--- config.mk ---
export PLATFORM = ihp-sg13g2
export DESIGN_NAME = alu_arbiter_flat
export DESIGN_NICKNAME = d
export VERILOG_FILES = /design/src/rtl/alu_pkg.sv /design/src/rtl/alu_arbiter_if.sv /design/src/rtl/alu_arbiter_rr_arb2.sv /design/src/rtl/alu_arbiter.sv /design/src/flat_wrapper.sv
export SDC_FILE = /design/constraint.sdc
export NUM_CORES = 1
export LEC_CHECK = 0
export BUFFER_PORTS_ARGS = -buffer_cell sg13g2_buf_2
export CORE_AREA = 20 20 247 250
export DETAILED_ROUTE_END_ITERATION = 6
export DIE_AREA = 0 0 267 270
export PLACE_DENSITY_LB_ADDON = 0.12
export RECOVER_POWER = 50
export SYNTH_ARGS = -nofsm -noshare
export SYNTH_HDL_FRONTEND = slang
export SYNTH_HIERARCHICAL = 1
export SYNTH_SLANG_ARGS = --single-unit
--- constraint.sdc ---
create_clock -name clk -period 1.2 [get_ports clk]
set_input_delay 0 -clock clk [delete_from_list [all_inputs] [get_ports clk]]
set_output_delay 0 -clock clk [all_outputs]
set_load 0.02 [all_outputs]
--- src/rtl/alu_pkg.sv ---
`default_nettype none
// ============================================================================
// alu_pkg : shared types and constants for the ALU arbiter slice
// Revision 1.0
// ============================================================================
package alu_pkg;

    localparam int ALU_OP_W = 18;
    localparam int ALU_DW   = 32;

    typedef enum logic [1:0] {
        ST_IDLE = 2'd0,
        ST_EXEC = 2'd1,
        ST_RESP = 2'd2
    } state_t;

    typedef logic id_t;

    function automatic id_t other_id(input id_t id);
        return ~id;
    endfunction

endpackage
`default_nettype wire

--- src/rtl/alu_arbiter_if.sv ---
`default_nettype none
// ============================================================================
// alu_arbiter_if : request and response channels between issue logic and arbiter
// Revision 1.0
// ============================================================================
interface alu_arbiter_if #(
    parameter int OP_W = 18,
    parameter int DW   = 32
);
    import alu_pkg::*;

    logic [1:0]      req_valid;
    logic [1:0]      req_ready;
    logic [OP_W-1:0] req_op0;
    logic [OP_W-1:0] req_op1;
    logic [DW-1:0]   req_a0;
    logic [DW-1:0]   req_a1;
    logic [DW-1:0]   req_b0;
    logic [DW-1:0]   req_b1;
    logic            rsp_valid;
    logic            rsp_ready;
    id_t             rsp_id;
    logic [DW-1:0]   rsp_data;

    modport master (
        output req_valid, req_op0, req_op1, req_a0, req_a1, req_b0, req_b1, rsp_ready,
        input  req_ready, rsp_valid, rsp_id, rsp_data
    );

    modport slave (
        input  req_valid, req_op0, req_op1, req_a0, req_a1, req_b0, req_b1, rsp_ready,
        output req_ready, rsp_valid, rsp_id, rsp_data
    );

endinterface
`default_nettype wire

--- src/rtl/alu_arbiter_rr_arb2.sv ---
`default_nettype none
// ============================================================================
// rr_arb2 : two-input round-robin grant with a one-bit priority pointer
// Revision 1.0
// ============================================================================
module rr_arb2
    import alu_pkg::*;
(
    input  wire logic       clk,
    input  wire logic       rst_n,
    input  wire logic [1:0] req,
    input  wire logic       update,
    output logic      [1:0] grant,
    output id_t             grant_id
);

    id_t r_prio;

    // The pointer only matters on a tie; a lone requester always wins.
    always_comb begin
        grant_id = r_prio;
        case (req)
            2'b01:   grant_id = 1'b0;
            2'b10:   grant_id = 1'b1;
            default: grant_id = r_prio;
        endcase
    end

    assign grant = (req == 2'b00) ? 2'b00 : (grant_id ? 2'b10 : 2'b01);

    always_ff @(posedge clk or negedge rst_n) begin
        if (!rst_n) begin
            r_prio <= 1'b0;
        end else if (update && (req != 2'b00)) begin
            r_prio <= other_id(grant_id);
        end
    end

endmodule
`default_nettype wire

--- src/rtl/alu_arbiter.sv ---
`default_nettype none
// ============================================================================
// alu_arbiter : shares one combinational ALU between two requesters
// Revision 1.0
// ============================================================================
module alu_arbiter
    import alu_pkg::*;
#(
    parameter int ALU_LAT = 1,
    parameter int OP_W    = ALU_OP_W,
    parameter int DW      = ALU_DW
) (
    input  wire logic            clk,
    input  wire logic            rst_n,
    alu_arbiter_if.slave         bus,
    output logic      [OP_W-1:0] alu_op,
    output logic      [DW-1:0]   alu_in1,
    output logic      [DW-1:0]   alu_in2,
    input  wire logic [DW-1:0]   alu_out,
    output logic                 busy,
    output logic      [15:0]     done_cnt
);

    localparam logic [3:0] c_lat_init = 4'(ALU_LAT - 1);

    state_t          r_state;
    logic [3:0]      r_lat_cnt;
    id_t             r_id;
    logic [OP_W-1:0] r_alu_op;
    logic [DW-1:0]   r_alu_in1;
    logic [DW-1:0]   r_alu_in2;
    logic [DW-1:0]   r_rsp_data;
    logic            r_rsp_valid;
    logic            r_busy;
    logic [15:0]     r_done_cnt;

    logic [1:0]      w_grant;
    id_t             w_grant_id;
    logic            w_accept;
    logic [OP_W-1:0] w_sel_op;
    logic [DW-1:0]   w_sel_a;
    logic [DW-1:0]   w_sel_b;

    assign w_accept = (r_state == ST_IDLE) && (bus.req_valid != 2'b00);

    rr_arb2 u_arb (
        .clk      (clk),
        .rst_n    (rst_n),
        .req      (bus.req_valid),
        .update   (w_accept),
        .grant    (w_grant),
        .grant_id (w_grant_id)
    );

    // Gated by rst_n so no requester sees an accept while reset is held.
    assign bus.req_ready = (rst_n && (r_state == ST_IDLE)) ? w_grant : 2'b00;

    assign w_sel_op = w_grant_id ? bus.req_op1 : bus.req_op0;
    assign w_sel_a  = w_grant_id ? bus.req_a1  : bus.req_a0;
    assign w_sel_b  = w_grant_id ? bus.req_b1  : bus.req_b0;

    always_ff @(posedge clk or negedge rst_n) begin
        if (!rst_n) begin
            r_state     <= ST_IDLE;
            r_lat_cnt   <= 4'd0;
            r_id        <= 1'b0;
            r_alu_op    <= '0;
            r_alu_in1   <= '0;
            r_alu_in2   <= '0;
            r_rsp_data  <= '0;
            r_rsp_valid <= 1'b0;
            r_busy      <= 1'b0;
            r_done_cnt  <= 16'd0;
        end else begin
            case (r_state)
                ST_IDLE: begin
                    if (w_accept) begin
                        r_alu_op  <= w_sel_op;
                        r_alu_in1 <= w_sel_a;
                        r_alu_in2 <= w_sel_b;
                        r_id      <= w_grant_id;
                        r_lat_cnt <= c_lat_init;
                        r_busy    <= 1'b1;
                        r_state   <= ST_EXEC;
                    end
                end
                ST_EXEC: begin
                    if (r_lat_cnt == 4'd0) begin
                        r_rsp_data  <= alu_out;
                        r_rsp_valid <= 1'b1;
                        r_state     <= ST_RESP;
                    end else begin
                        r_lat_cnt <= r_lat_cnt - 4'd1;
                    end
                end
                ST_RESP: begin
                    if (bus.rsp_ready) begin
                        r_rsp_valid <= 1'b0;
                        r_busy      <= 1'b0;
                        r_done_cnt  <= r_done_cnt + 16'd1;
                        r_state     <= ST_IDLE;
                    end
                end
                default: begin
                    r_state <= ST_IDLE;
                end
            endcase
        end
    end

    assign alu_op        = r_alu_op;
    assign alu_in1       = r_alu_in1;
    assign alu_in2       = r_alu_in2;
    assign bus.rsp_valid = r_rsp_valid;
    assign bus.rsp_id    = r_id;
    assign bus.rsp_data  = r_rsp_data;
    assign busy          = r_busy;
    assign done_cnt      = r_done_cnt;

endmodule
`default_nettype wire

--- src/flat_wrapper.sv ---
// flat-port wrapper written by rule: the top's interface ports become plain ports
module alu_arbiter_flat import alu_pkg::*;
#(
    parameter int ALU_LAT = 1,
    parameter int OP_W    = ALU_OP_W,
    parameter int DW      = ALU_DW
)
  (clk, rst_n, alu_op, alu_in1, alu_in2, alu_out, busy, done_cnt, bus_req_valid, bus_req_op0, bus_req_op1, bus_req_a0, bus_req_a1, bus_req_b0, bus_req_b1, bus_rsp_ready, bus_req_ready, bus_rsp_valid, bus_rsp_id, bus_rsp_data);
  alu_arbiter_if #(.OP_W(OP_W), .DW(DW)) bus_i ();
  input  wire logic clk;
  input  wire logic rst_n;
  output logic      [OP_W-1:0] alu_op;
  output logic      [DW-1:0] alu_in1;
  output logic      [DW-1:0] alu_in2;
  input  wire logic [DW-1:0] alu_out;
  output logic busy;
  output logic      [15:0] done_cnt;
  input wire logic [$bits(bus_i.req_valid)-1:0] bus_req_valid;
  input wire logic [$bits(bus_i.req_op0)-1:0] bus_req_op0;
  input wire logic [$bits(bus_i.req_op1)-1:0] bus_req_op1;
  input wire logic [$bits(bus_i.req_a0)-1:0] bus_req_a0;
  input wire logic [$bits(bus_i.req_a1)-1:0] bus_req_a1;
  input wire logic [$bits(bus_i.req_b0)-1:0] bus_req_b0;
  input wire logic [$bits(bus_i.req_b1)-1:0] bus_req_b1;
  input wire logic [$bits(bus_i.rsp_ready)-1:0] bus_rsp_ready;
  output wire logic [$bits(bus_i.req_ready)-1:0] bus_req_ready;
  output wire logic [$bits(bus_i.rsp_valid)-1:0] bus_rsp_valid;
  output wire logic [$bits(bus_i.rsp_id)-1:0] bus_rsp_id;
  output wire logic [$bits(bus_i.rsp_data)-1:0] bus_rsp_data;
  assign bus_i.req_valid = bus_req_valid;
  assign bus_i.req_op0 = bus_req_op0;
  assign bus_i.req_op1 = bus_req_op1;
  assign bus_i.req_a0 = bus_req_a0;
  assign bus_i.req_a1 = bus_req_a1;
  assign bus_i.req_b0 = bus_req_b0;
  assign bus_i.req_b1 = bus_req_b1;
  assign bus_i.rsp_ready = bus_rsp_ready;
  assign bus_req_ready = bus_i.req_ready;
  assign bus_rsp_valid = bus_i.rsp_valid;
  assign bus_rsp_id = bus_i.rsp_id;
  assign bus_rsp_data = bus_i.rsp_data;
  alu_arbiter #(.ALU_LAT(ALU_LAT), .OP_W(OP_W), .DW(DW)) u_core (.clk(clk), .rst_n(rst_n), .bus(bus_i), .alu_op(alu_op), .alu_in1(alu_in1), .alu_in2(alu_in2), .alu_out(alu_out), .busy(busy), .done_cnt(done_cnt));
endmodule
== Word level (Yosys, flattened, before mapping) ==
Index checks and enable logic that the tools add are counted.

* Flip-flop bits (word level): 140
* Input bits: 201
* Output and inout bits: 135
* Word-level logic and storage cells: 58

* Add/subtract/negate cells: 2
* Equality and inequality tests: 8
* Muxes and demuxes: 19
* Bitwise gates (word level): 1
* Reduce and logical (&&, ||, !) cells: 17

{| class="wikitable"
|+ Operators by type and width
! kind !! number
|-
| $mux W32 || 2
|-
| $mux W18 || 1
|-
| $add A16 B1 Y16 const B || 1
|-
| $mux W2 || 6
|-
| $reduce_and A3 Y1 || 4
|-
| $mux W4 || 2
|-
| $pmux W4 S2 || 1
|-
| $reduce_bool A2 Y1 || 4
|-
| $ne A2 B2 Y1 const B || 3
|-
| $pmux W1 S2 || 3
|-
| $pmux W2 S3 || 1
|-
| $reduce_and A2 Y1 || 3
|-
| $eq A2 B1 Y1 const B || 2
|-
| $eq A2 B2 Y1 const B || 2
|-
| $logic_not A2 Y1 || 2
|-
| $logic_not A4 Y1 || 1
|-
| $sub A4 B1 Y4 const B || 1
|-
| $logic_and A1 B1 Y1 || 3
|-
| $mux W1 || 3
|-
| $ne A2 B1 Y1 const B || 1
|-
| $not A1 Y1 || 1
|}

== Logic depth before layout (Yosys ltp) ==
Gate-level depths: netlist of the first run.

* Depth after elaboration: 5
* Gate-level depth with buffers: 8

== Modules after synthesis ==
Netlist of the first run, hierarchy kept.

{| class="wikitable"
|+ By module, submodules not included
! module !! instances !! cells an instance !! area each (um2)
|-
| alu_arbiter || 1 || 613 || 11559.5
|-
| rr_arb2 || 1 || 10 || 130.6
|}

== Worst setup path before layout of the first run ==
Ideal clock, no wire load.

* Kind: reg2reg
* From: register u_core.r_done_cnt[0] (netlist: u_core/done_cnt[0])
* To: register u_core.r_done_cnt[9] (netlist: u_core/done_cnt[9])
* Setup time: 0.125 ns
* Data arrival time: 0.887 ns
* Data required time: 1.075 ns
* Slack: 0.188 ns
* Cell stages (with the launch flop): 6
* Period minus slack after synthesis: 1.012 ns
* Cell sequence: dfrbpq_1 -> nand2_1 -> nor4_2 -> buf_8 -> nand4_1 -> xnor2_1

* Longest elaborated chain between the ends: 1

{| class="wikitable"
|+ RTL lines
! item !! RTL line !! source
|-
| start: declaration || alu_arbiter.sv:35 || <nowiki>logic [15:0] r_done_cnt;</nowiki>
|-
| start signal: assignment || alu_arbiter.sv:100 || <nowiki>r_done_cnt <= r_done_cnt + 16'd1;</nowiki>
|-
| $add A16 B1 Y16 || alu_arbiter.sv:100 ||
|}

Every way passes these cells.
A chain may end at the register's enable or synchronous reset.

== Final worst setup path of the first run ==
* From: register u_core.u_arb.r_prio
* To: register u_core.r_alu_in1[4] (netlist: u_core/alu_in1[4])

* Longest elaborated chain between the ends: 2

{| class="wikitable"
|+ RTL lines
! item !! RTL line !! source
|-
| start: declaration || alu_arbiter_rr_arb2.sv:17 || <nowiki>id_t r_prio;</nowiki>
|-
| start signal: assignment || alu_arbiter_rr_arb2.sv:35 || <nowiki>r_prio <= other_id(grant_id);</nowiki>
|-
| $pmux W1 S2 || alu_arbiter_rr_arb2.sv:22 || <nowiki>case (req)</nowiki>
|-
| named net u_core.w_grant_id || alu_arbiter.sv:38 || <nowiki>id_t w_grant_id;</nowiki>
|-
| $mux W32 || alu_arbiter.sv:59 || <nowiki>assign w_sel_a = w_grant_id ? bus.req_a1 : bus.req_a0;</nowiki>
|-
| end signal: assignment || alu_arbiter.sv:79 || <nowiki>r_alu_in1 <= w_sel_a;</nowiki>
|-
| end: declaration || alu_arbiter.sv:30 || <nowiki>logic [DW-1:0] r_alu_in1;</nowiki>
|}

The timed path passes the listed nets, and every way through them passes these cells.

==> results of run 1 <==
[cell families (layout without fill, tap and decap cells)]
kind of cell    Yosys count  count (layout)  share of synthesized area (%)
simple gates            210             210                           15.3
mux                      33              33                           5.12
buf+inv                  50             718                           5.29
compound gates          173             173                           13.5
xor+xnor                 17              17                           2.11
flops                   140             140                           58.7
[where the power goes]
group | switching (uW) | internal, uW | total [uW]
Clock | 1780 | 3980 | 5760
Sequential | 675 | 9210 | 9890
Combinational | 4040 | 3400 | 7440
[path summary, 6_finish.rpt]
path / startpoint / end / slack (ns) / cells after the start
min in group asynchronous: rst_n / u_core/alu_in1[6] / 0.26 / 2
worst max register to register: u_core/u_arb/r_prio / u_core/alu_in1[4] / 0.07 / 8
max in group asynchronous: rst_n / u_core/alu_in2[8] / 0.17 / 5
worst max-delay path: u_core/u_arb/r_prio / u_core/alu_in1[4] / 0.07 / 8
worst min register to register: u_core/r_lat_cnt[3] / u_core/r_lat_cnt[3] / 0.27 / 2
worst min-delay path: bus_rsp_ready / u_core/r_state[1] / 0.18 / 3
[cell usage in the layout (no fill, tap or decap)]
cell type,count
a21o_1,2
or2_1,3
dfrbpq_2,1
inv_4,1
nand3b_1,1
dfrbpq_1,139
nand4_1,3
buf_1,183
dlygate4sd2_1,1
nand2_1,7
buf_8,55
buf_16,17
nor2b_1,85
nand2b_1,4
a21oi_1,166
nand2b_2,1
buf_2,238
and2_1,2
xnor2_1,14
mux2_1,33
or4_1,1
nor4_1,1
nor2_1,85
and3_1,4
xor2_1,3
nor3_1,2
and4_1,1
dlygate4sd3_1,200
o21ai_1,5
nor4_2,1
nor2_2,1
buf_4,6
inv_1,17
nand3_1,8
[per-stage QoR]
step	setup slack (ns)	hold WS, ns	std cells	util [%]
after global placement	0.0812	0.162	1025	30.0
after floorplan	0.188	0.0810	623	-
after CTS	0.00377	0.149	1289	39.5
after detailed placement	0.0140	0.164	1028	30.1
final	0.0716	0.182	1291	39.1
after global routing	0.00367	0.145	1291	39.1
[critical path, stage by stage, from the launching register on]
cell	delay, ns
dfrbpq_1	0.18
nand2b_1	0.08
a21o_1	0.14
buf_8	0.11
buf_1	0.17
buf_1	0.15
nor2b_1	0.05
a21oi_1	0.07
a21oi_1	0.07
[sequential cells by signal (all words and copies together), names as in the netlist, 2 cells and up]
signal,cells
u_core/alu_in1,32
u_core/alu_in2,32
u_core/bus.rsp_data,32
u_core/alu_op,18
u_core/done_cnt,16
u_core/r_lat_cnt,4
u_core/r_state,2
[metal layers]
metal | wire length, um | share of wire, %
Metal2 | 20900 | 55
Metal3 | 16000 | 42
Metal4 | 996 | 2.6
Metal5 | 0 | 0
[layout make-up]
| cell class | count | area, um^2 |
|---|---|---|
| Inverter | 6 | 38.1 |
| Clock inverter | 12 | 65.3 |
| Multi-Input combinational cell | 433 | 4220 |
| Timing Repair Buffer | 651 | 7420 |
| Fill cell | 3217 | 31300 |
| Clock buffer | 49 | 1500 |
| Sequential cell | 140 | 6860 |
[timing repair]
| item | in CTS | in global routing |
|---|---|---|
| hold buffers | 200 | 0 |
| setup buffers | 0 | 2 |
| gates resized for setup | 0 | 7 |
| setup endpoints to repair | 0 | 31 |
| endpoints found under the hold margin | 118 | 0 |
==> results.md, run 1 <==
* Run status: finished with violations
* Failing checks: max-fanout violations
* Grt total ovfl at 0
* Latest clock arrival within the worst-skew pair at 0.37 ns
* Min cycle time layout at 1.13 ns
* Count leader, synth: a21oi_1
* CTS H-tree lvls at 5
* Post-Syn Area at 11700 um^2
* Port Buffers at 335
* Worst VDD drop at 28.6 mV
* Mapped Cells at 623
* Synthesis warning total at 5
* Leakage power total at 2.14 uW
* Num Clock Sinks at 140
* First-pass DRT Iterations at 4
* Chip Height at 270 um
* DP Wirelength at 28300 um
* Die Wd at 267 um
* CP startpoint kind: flop
* IO Count at 336
* Relative slew slack at 90.1%
* Pwr Total at 23100 uW
* Metal4 Use GR at 0.385%
* First DRT Iteration DRCs at 203
* Crit Path Category: flop to flop
* NumNets Final at 1482
* Measured slew at the worst slew-check pin at 0.248 ns
* Area after DPL at 15500 um^2
* Fraction of layout cells with a size suffix above 1 at 24.9%
* CTS clk-pin slew, worst paths at 0.03 ns
* CTS buffer count at 49
* RSZ-0062 raised after global routing: no
* Post-synth top area cell: dfrbpq_1
* Number of max-cap violations at 0
* Placer Congestion at 0.595
* DRT Wirelength at 37900 um
* Average wire per standard cell at 29.4 um
* GRT Util Overall at 6.87%
* Hold Vio Cnt, Final at 0
* Highest Clock Rate at 0.886 GHz
* Core area at 51400 um^2
* Hold Crit Class: primary input to flop
* Synth top area share at 58.7%
* Clock skew at 0.00805 ns
* Area contributors post-synth: dfrbpq_1 59%, a21oi_1 13%, nor2b_1 6.6%, nor2_1 5.3%, mux2_1 5.1%
* Largest net degree at the start of global routing at 17
* Post-synthesis sequential area ratio at 58.7%
* Cell variety after synth at 29
* Pwr/cell area at 1150 nW/um^2
* Slew Limit Fails at 0
* Avg Cell Area, Syn at 18.8 um^2
* Area grow syn2layout at 72.0%
* CP endpoint kind: flop
* First-pass GRT wire length at 55300 um
* ANT cells at 0
* Metal2 GRT Util at 17.4%
* Crit Path Max Fanout at 8
* Top FF cell, synth: dfrbpq_1
* Required @ worst endpoint at 1.45 ns
* Routed via count at 6679
* Vias in the first global route at 7198
* GR Layer Usage Metal3 at 10.5%
* TNS Setup at 0 ns
* Rows at 60
* Total die area at 72100 um^2
* Well-Tap Cells at 0
* # DRC at 0
* Mapped Nets at 824
* Busiest layer in global routing: Metal2
* Clock buffer depth at 3
* Initial core utilization at 22.8%
* Tcrit/Tclk final at 94.0%
* Post-route design area at 20100 um^2
* Drt via density at 5.17
* Final setup fails at 0
* Root Buffer: buf_8
* Final ANT Viol Nets at 0
* Arrival time at the worst endpoint at 1.38 ns
* Post-synthesis sequential element count at 140
* Initial antenna violation count at 0
* CTS tree: built
* Pins over their fanout limit at 1
* Synth cell count leaders: 166 x a21oi_1, 140 x dfrbpq_1, 86 x nor2_1
No activity file was read; power rests on OpenSTA's default activity.
==> inputs of run 2 (changes only) <==
--- a/config.mk
+++ b/config.mk
@@ -6,9 +6,9 @@
 export NUM_CORES = 1
 export LEC_CHECK = 0
 export BUFFER_PORTS_ARGS = -buffer_cell sg13g2_buf_2
-export CORE_AREA = 20 20 247 250
+export CORE_AREA = 18 18 245 248
 export DETAILED_ROUTE_END_ITERATION = 6
-export DIE_AREA = 0 0 267 270
+export DIE_AREA = 0 0 263 266
 export PLACE_DENSITY_LB_ADDON = 0.12
 export RECOVER_POWER = 50
 export SYNTH_ARGS = -nofsm -noshare
==> run 2 against run 1 <==
  * The run still ends with max-fanout violations unresolved
  * Register-to-register slack gained 0.03 ns
  * Die area shrank 3.0%
  * First-iteration DRC count grew 45%
  * Critical path depth shrank 3
  * Hold slack lost 0.013 ns
  * Sequential share of layout area grew 0.22 points
  * Global-route usage shrank 0.094 points
  * Routed wire length shrank 3.9%
  * Cell area shrank 0.63%
  * Total power shrank 0.87%
  * Non-clock buffer count shrank 10
  * Largest cell class unchanged
  * Final cell count shrank 0.77%
==> results.md, run 2 (synthesized netlist as in run 1, its figures left out) <==
* Highest-count cells in the layout ignoring fill and taps: 266 x buf_2, 200 x dlygate4sd3_1, 165 x a21oi_1 (was 238 x buf_2, 200 x dlygate4sd3_1, 183 x buf_1)
* Bufs and invs on worst path at 1 (was 3)
* Average wire per standard cell at 28.4 um (was 29.4 um)
* Final ANT Viol Nets at 0 (unchanged)
* Rows at 60 (unchanged)
* Largest net degree at the start of global routing at 17 (unchanged)
* Delay-heaviest family, CP: simple AND/OR/NAND/NOR gates (was buffers and inverters)
* Hold slack at 0.170 ns (was 0.182 ns)
* Clock skew at 0.00680 ns (was 0.00805 ns)
* Failing checks: max-fanout violations (unchanged)
* Core area at 51400 um^2 (unchanged)
* CP startpoint kind: flop (unchanged)
* Required @ worst endpoint at 1.45 ns (about the same)
* Clock buffer depth at 3 (unchanged)
* CTS buffer count at 49 (unchanged)
* RSZ-0062 raised after global routing: no (unchanged)
* R2R depth at 5 (was 8)
* Tcrit/Tclk final at 91.7% (was 94.0%)
* IO Count at 336 (unchanged)
* NumNets Final at 1472 (was 1482)
* ANT cells at 0 (unchanged)
* Critical Path Start: u_core/done_cnt[0] (was u_core/u_arb/r_prio)
* Slew Limit Fails at 0 (unchanged)
* CP endpoint kind: flop (unchanged)
* Leakage power total at 2.14 uW (about the same)
* Measured slew at the worst slew-check pin at 0.263 ns (was 0.248 ns)
* Launch point of the worst reg-to-reg path: u_core/done_cnt[0] (was u_core/u_arb/r_prio)
* Root Buffer: buf_8 (unchanged)
* Latest clock arrival within the worst-skew pair at 0.38 ns (was 0.37 ns)
* Highest Clock Rate at 0.909 GHz (was 0.886 GHz)
* Metal3 WL at 16000 um (about the same)
* Highest Signal Layer: Metal5 (was Metal4)
* First-pass GRT wire length at 53100 um (was 55300 um)
* First DRT Iteration DRCs at 294 (was 203)
* CTS clk-pin slew, worst paths at 0.03 ns (about the same)
* Most common cell after layout, fill and taps aside: buf_2 (unchanged)
* Worst VDD drop at 9.89 mV (was 28.6 mV)
* Min cycle time layout at 1.10 ns (was 1.13 ns)
* Critical path depth at 5 (was 8)
* Final setup fails at 0 (unchanged)
* Routed via count at 6707 (was 6679)
* Number of max-cap violations at 0 (unchanged)
* Hold Crit Depth at 3 (unchanged)
* Port Buffers at 335 (unchanged)
* DP Wirelength at 27000 um (was 28300 um)
* Hold Startpoint: bus_rsp_ready (unchanged)
* Hold Vio Cnt, Final at 0 (unchanged)
* Hold Crit Class: primary input to flop (unchanged)
* Critical-path cell list: nand2_1 -> nor4_2 -> buf_1 -> nand4_1 -> xnor2_1 (was nand2b_1 -> a21o_1 -> buf_8 -> buf_1 -> buf_1 -> nor2b_1 -> a21oi_1 -> a21oi_1)
* Crit Path Max Fanout at 7 (was 8)
* Grt total ovfl at 0 (unchanged)
* Initial core utilization at 22.8% (unchanged)
* Die Wd at 263 um (was 267 um)
* TNS Setup at 0 ns (unchanged)
* Metal2 wire length at 19400 um (was 20900 um)
* Register-to-register path setup slack at 0.1 ns (was 0.07 ns)
* Metal4 wire length at 953 um (was 996 um)
* Relative slew slack at 89.5% (was 90.1%)
* Run status: finished with violations (unchanged)
* Num Clock Sinks at 140 (unchanged)
* Vias in the first global route at 7235 (was 7198)
* CTS tree: built (unchanged)
* Placer Congestion at 0.561 (was 0.595)
* GRT Util Overall at 6.78% (was 6.87%)
* Pwr/cell area at 1150 nW/um^2 (about the same)
* Well-Tap Cells at 0 (unchanged)
* DRT Wirelength at 36400 um (was 37900 um)
* First-pass DRT Iterations at 4 (unchanged)
* CP peak stage delay at 0.21 ns (was 0.18 ns)
* Pins over their fanout limit at 1 (unchanged)
* CTS H-tree lvls at 5 (unchanged)
* Total die area at 70000 um^2 (was 72100 um^2)
* Initial antenna violation count at 0 (unchanged)
* Fraction of layout cells with a size suffix above 1 at 26.9% (was 24.9%)
* Chip Height at 266 um (was 270 um)
* Crit Path Category: flop to flop (unchanged)
* # DRC at 0 (unchanged)
* Area grow syn2layout at 70.9% (was 72.0%)
* Arrival time at the worst endpoint at 1.35 ns (was 1.38 ns)
* Crit path max-delay cell type: dfrbpq_1 (unchanged)
* Drt via density at 5.24 (was 5.17)
[run 2: changes by cell type in the layout (fill, tap and decap cells not counted)]
cell | before | now
a21oi_1 | 166 | 165
a21o_1 | 2 | 1
nor2_1 | 85 | 86
buf_16 | 17 | 16
a21o_2 | 0 | 1
nor2_2 | 1 | 0
buf_1 | 183 | 152
buf_8 | 55 | 52
buf_4 | 6 | 4
buf_2 | 238 | 266
a21oi_2 | 0 | 1
dlygate4sd2_1 | 1 | 0
[run 2: routing by layer]
| layer | global-route usage (%) | vias to the layer above |
|---|---|---|
| Metal4 | 0.275 | 2 |
| Metal3 | 10.8 | 90 |
| Metal2 | 16.7 | 3089 |
| Metal1 | - | 3526 |
| Metal5 | 0 | - |
[run 2: per-stage QoR]
step / setup WS (ns) / total power (uW) / instances / util [%] / area [um^2]
finish: 0.0997 / 22900 / 1281 / 38.9 / 20000
global route: 0.00271 / 24200 / 1281 / 38.9 / 20000
CTS: 0.0372 / 23500 / 1281 / 39.2 / 20100
detailed placement: -0.0113 / 17300 / 1020 / 29.8 / 15300
global placement: -0.00654 / 17300 / 1020 / 29.8 / 15300
floorplan: 0.188 / 14000 / 623 / - / 11700
[run 2: timing repair]
item                       4_1_cts  5_1_grt
setup endpoints to repair        1       18
gates resized for setup          1        4
hold endpoints to repair       120        0
setup buffers                    0        0
hold buffers                   200        0
pin swaps                        0        1
[run 2: final timing paths]
kind | end
min in group asynchronous | u_core/alu_op[5]
setup / recovery | u_core/done_cnt[14]
hold / removal | u_core/r_state[1]
setup reg to reg | u_core/done_cnt[14]
max in group asynchronous | u_core/bus.rsp_data[12]
hold reg to reg | u_core/r_lat_cnt[3]
[run 2: cell type report]
type / instances / area (um^2)
fill: 3212 / 31400
timing repair buffer: 641 / 7290
sequential: 140 / 6860
multi-input combinational: 433 / 4220
clock buffer: 49 / 1500
clock inverter: 12 / 65.3
inverter: 6 / 38.1
[run 2: report_power, final]
group	switching [uW]	internal [uW]
Combinational	3930	3310
Sequential	708	9220
Clock	1750	3980
Total	6390	16500
[run 2: worst reg2reg max path, stage delays in order, from the launching register on]
cell and delay [ns]:
dfrbpq_1 0.21, nand2_1 0.13, nor4_2 0.19, buf_1 0.18
nand4_1 0.15, xnor2_1 0.11
==> inputs of run 3 (changes only) <==
--- a/config.mk
+++ b/config.mk
@@ -5,10 +5,11 @@
 export SDC_FILE = /design/constraint.sdc
 export NUM_CORES = 1
 export LEC_CHECK = 0
+export ABC_AREA = 1
 export BUFFER_PORTS_ARGS = -buffer_cell sg13g2_buf_2
-export CORE_AREA = 18 18 245 248
+export CORE_AREA = 18 18 243 246
 export DETAILED_ROUTE_END_ITERATION = 6
-export DIE_AREA = 0 0 263 266
+export DIE_AREA = 0 0 261 264
 export PLACE_DENSITY_LB_ADDON = 0.12
 export RECOVER_POWER = 50
 export SYNTH_ARGS = -nofsm -noshare
==> run 3 against run 2 <==
  * The flow finishes with violations (max-fanout violations, negative setup slack)
  * Via count up 2.0%
  * Utilization rose by 0.76 points
  * Routed wire length grew 0.76%
  * Global-route usage is 0.12 points higher
==> results.md, run 3 <==
* Leakage power total at 2.11 uW (was 2.14 uW)
* Hold slack at 0.174 ns (was 0.170 ns)
* Worst VDD drop at 24.8 mV (was 9.89 mV)
* Worst Slack Setup Final at -0.00777 ns (was 0.0997 ns)
* Synth top area share at 59.7% (was 58.7%)
* Routed via count at 6838 (was 6707)
* Latest clock arrival within the worst-skew pair at 0.37 ns (was 0.38 ns)
* Vias in the first global route at 7297 (was 7235)
* Top FF cell, synth: dfrbpq_1 (unchanged)
* Min cycle time layout at 1.21 ns (was 1.10 ns)
* NumNets Final at 1515 (was 1472)
* CP endpoint kind: flop (unchanged)
* Clock skew at 0.00779 ns (was 0.00680 ns)
* Crit path max-delay cell type: dfrbpq_2 (was dfrbpq_1)
* Die Wd at 261 um (was 263 um)
* ANT cells at 0 (unchanged)
* Post-Syn Area at 11500 um^2 (was 11700 um^2)
* Clock buffer depth at 3 (unchanged)
* Highest Clock Rate at 0.828 GHz (was 0.909 GHz)
* Pwr/cell area at 1130 nW/um^2 (was 1150 nW/um^2)
* Tcrit/Tclk final at 101% (was 91.7%)
* Clock power share at 25.3% (was 25.0%)
* Synthesis warning total at 5 (unchanged)
* Required @ worst endpoint at 1.45 ns (about the same)
* Port Buffers at 335 (unchanged)
* DP Wirelength at 27100 um (was 27000 um)
* Final Util at 39.6% (was 38.9%)
* Most common cell after layout, fill and taps aside: buf_2 (unchanged)
* Well-Tap Cells at 0 (unchanged)
* Final ANT Viol Nets at 0 (unchanged)
* Failing checks: max-fanout violations, negative setup slack (was max-fanout violations)
* Crit Path Category: flop to flop (unchanged)
* Initial antenna violation count at 0 (unchanged)
* Sw Pwr at 6390 uW (about the same)
* CTS clk-pin slew, worst paths at 0.03 ns (about the same)
* Placer Congestion at 0.583 (was 0.561)
* Initial core utilization at 22.5% (was 22.8%)
* Hold Crit Class: primary input to flop (unchanged)
* Hold Vio Cnt, Final at 0 (unchanged)
* IO Count at 336 (unchanged)
* Post-synthesis sequential element count at 140 (unchanged)
* First-pass GRT wire length at 53600 um (was 53100 um)
* Root Buffer: buf_8 (unchanged)
* Final setup fails at 1 (was 0)
* Mapped Nets at 844 (was 824)
* Reg power frac at 43.4% (was 43.3%)
* Area contributors post-synth: dfrbpq_1 60%, o21ai_1 14%, nand2b_1 6.6%, nand2_1 6.1%, mux2_1 5.1% (was dfrbpq_1 59%, a21oi_1 13%, nor2b_1 6.6%, nor2_1 5.3%, mux2_1 5.1%)
* Crit Path Max Fanout at 3 (was 7)
* Mapped Cells at 643 (was 623)
* Post-synth top area cell: dfrbpq_1 (unchanged)
* Slew Limit Fails at 0 (unchanged)
* Chip Height at 264 um (was 266 um)
* Arrival time at the worst endpoint at 1.46 ns (was 1.35 ns)
* Area of the multi-input gates at 4200 um^2 (was 4220 um^2)
* Run status: finished with violations (unchanged)
* Count leader, synth: o21ai_1 (was a21oi_1)
* Area grow syn2layout at 75.9% (was 70.9%)
* Fraction of layout cells with a size suffix above 1 at 28.6% (was 26.9%)
* Core area at 50900 um^2 (was 51400 um^2)
* Pwr Total at 22800 uW (was 22900 uW)
* Pre-CTS setup slack at -0.0638 ns (was -0.0113 ns)
* Highest-count cells in the layout ignoring fill and taps: 275 x buf_2, 201 x dlygate4sd3_1, 173 x o21ai_1 (was 266 x buf_2, 200 x dlygate4sd3_1, 165 x a21oi_1)
* CTS buffer count at 49 (unchanged)
* Average wire per standard cell at 27.7 um (was 28.4 um)
* DRT Wirelength at 36700 um (was 36400 um)
* RSZ-0062 raised after global routing: yes (was no)
* Total die area at 68900 um^2 (was 70000 um^2)
* Fill count at 3159 (was 3212)
* Pins over their fanout limit at 1 (unchanged)
* Relative slew slack at 90.0% (was 89.5%)
* Sw frac at 28.1% (was 27.9%)
* Cell variety after synth at 24 (was 29)
* CTS H-tree lvls at 5 (unchanged)
* CP peak stage delay at 0.19 ns (was 0.21 ns)
* Synth cell count leaders: 173 x o21ai_1, 140 x dfrbpq_1, 97 x nand2_1 (was 166 x a21oi_1, 140 x dfrbpq_1, 86 x nor2_1)
* Largest net degree at the start of global routing at 17 (unchanged)
* Number of max-cap violations at 0 (unchanged)
* Avg Cell Area, Syn at 17.9 um^2 (was 18.8 um^2)
* Post-synthesis sequential area ratio at 59.7% (was 58.7%)
* Measured slew at the worst slew-check pin at 0.251 ns (was 0.263 ns)
* GRT Util Overall at 6.90% (was 6.78%)
* FF+latch area at 6870 um^2 (was 6860 um^2)
* First-pass DRT Iterations at 4 (unchanged)
* CTS tree: built (unchanged)
* TNS Setup at -0.00777 ns (was 0 ns)
* Num Clock Sinks at 140 (unchanged)
* # DRC at 0 (unchanged)
* Internal power at 16400 uW (was 16500 uW)
* CP startpoint kind: flop (unchanged)
* Grt total ovfl at 0 (unchanged)
* Rows at 60 (unchanged)
* Critical-path cell list: inv_4 -> nand2_2 -> nor2_2 -> nand4_1 -> nor3_2 -> nand3_1 -> nor3_2 -> nand3_1 -> xnor2_1 (was nand2_1 -> nor4_2 -> buf_1 -> nand4_1 -> xnor2_1)
* First DRT Iteration DRCs at 308 (was 294)
* Drt via density at 5.16 (was 5.24)
* Comb power frac at 31.3% (was 31.6%)
-- run 3: changes by cell type after synthesis, sizes merged, moves of 20 or more --
cell	previous run	this run
nor2	86	8
inv	6	26
a21oi	166	8
nor2b	85	3
nand2b	5	83
o21ai	5	173
nand2	7	100
-- run 3: layer usage --
layer,vias to the layer above,routed length [um],track usage [%]
Metal1,3609,-,-
Metal5,-,0,0
Metal2,3160,19600,16.9
Metal3,69,16600,11.3
Metal4,0,507,0.00636
-- run 3: worst paths after layout --
kind,start,endpoint,slack (ns),cells past startpoint
setup / recovery,u_core/r_state[0],u_core/done_cnt[15],-0.008,9
hold reg to reg,u_core/done_cnt[15],u_core/done_cnt[15],0.28,1
max in group asynchronous,rst_n,u_core/alu_in1[29],0.10,5
hold / removal,bus_rsp_ready,u_core/r_state[1],0.17,3
min in group asynchronous,rst_n,u_core/bus.rsp_valid,0.31,2
setup reg to reg,u_core/r_state[0],u_core/done_cnt[15],-0.008,9
-- run 3: cell families after synthesis --
logic type             share of synthesized area (%)
AO/OA/AOI/OAI                                   14.5
XOR/XNOR                                        1.39
buffers and inverters                           3.98
multiplexers                                    5.06
AND/OR/NAND/NOR                                 15.4
flip-flops                                      59.7
-- run 3: area by class of cell --
type,count,area share [%]
timing repair buffer,661,36.6
sequential,140,34.0
multi-input combinational,436,20.8
clock buffer,49,7.45
inverter,26,0.809
clock inverter,12,0.323
-- run 3: critical path, delay by kind of cell (launching register included) --
family	cells	cell delay [ns]
buffers and inverters	1	0.03
xor gates and xnor gates	1	0.11
and+or+nand+nor	7	0.77
DFF	1	0.19
-- run 3: metrics by stage --
step | instances | instance area, um^2
2_1_floorplan | 643 | 11500
3_3_place_gp | 1054 | 15300
3_5_place_dp | 1057 | 15300
4_1_cts | 1321 | 20200
5_1_grt | 1324 | 20200
6_report | 1324 | 20200
-- run 3: repair_timing --
| action | CTS | global route |
|---|---|---|
| gates cloned | 0 | 0 |
| hold endpoints to repair | 122 | 0 |
| setup endpoints to repair | 10 | 59 |
| hold buffers | 201 | 0 |
| pin swaps | 0 | 1 |
| setup buffers | 2 | 3 |
| gates resized for setup | 5 | 30 |
-- run 3: power groups by stage --
stage / sequential, uW / clock [uW] / combinational [uW]
detailed placement: 9940 / 0 / 6940
floorplan: 11000 / 0 / 2510
global route: 10000 / 6120 / 7860
finish: 9880 / 5750 / 7120
global placement: 9930 / 0 / 6960
CTS: 9930 / 5890 / 7390
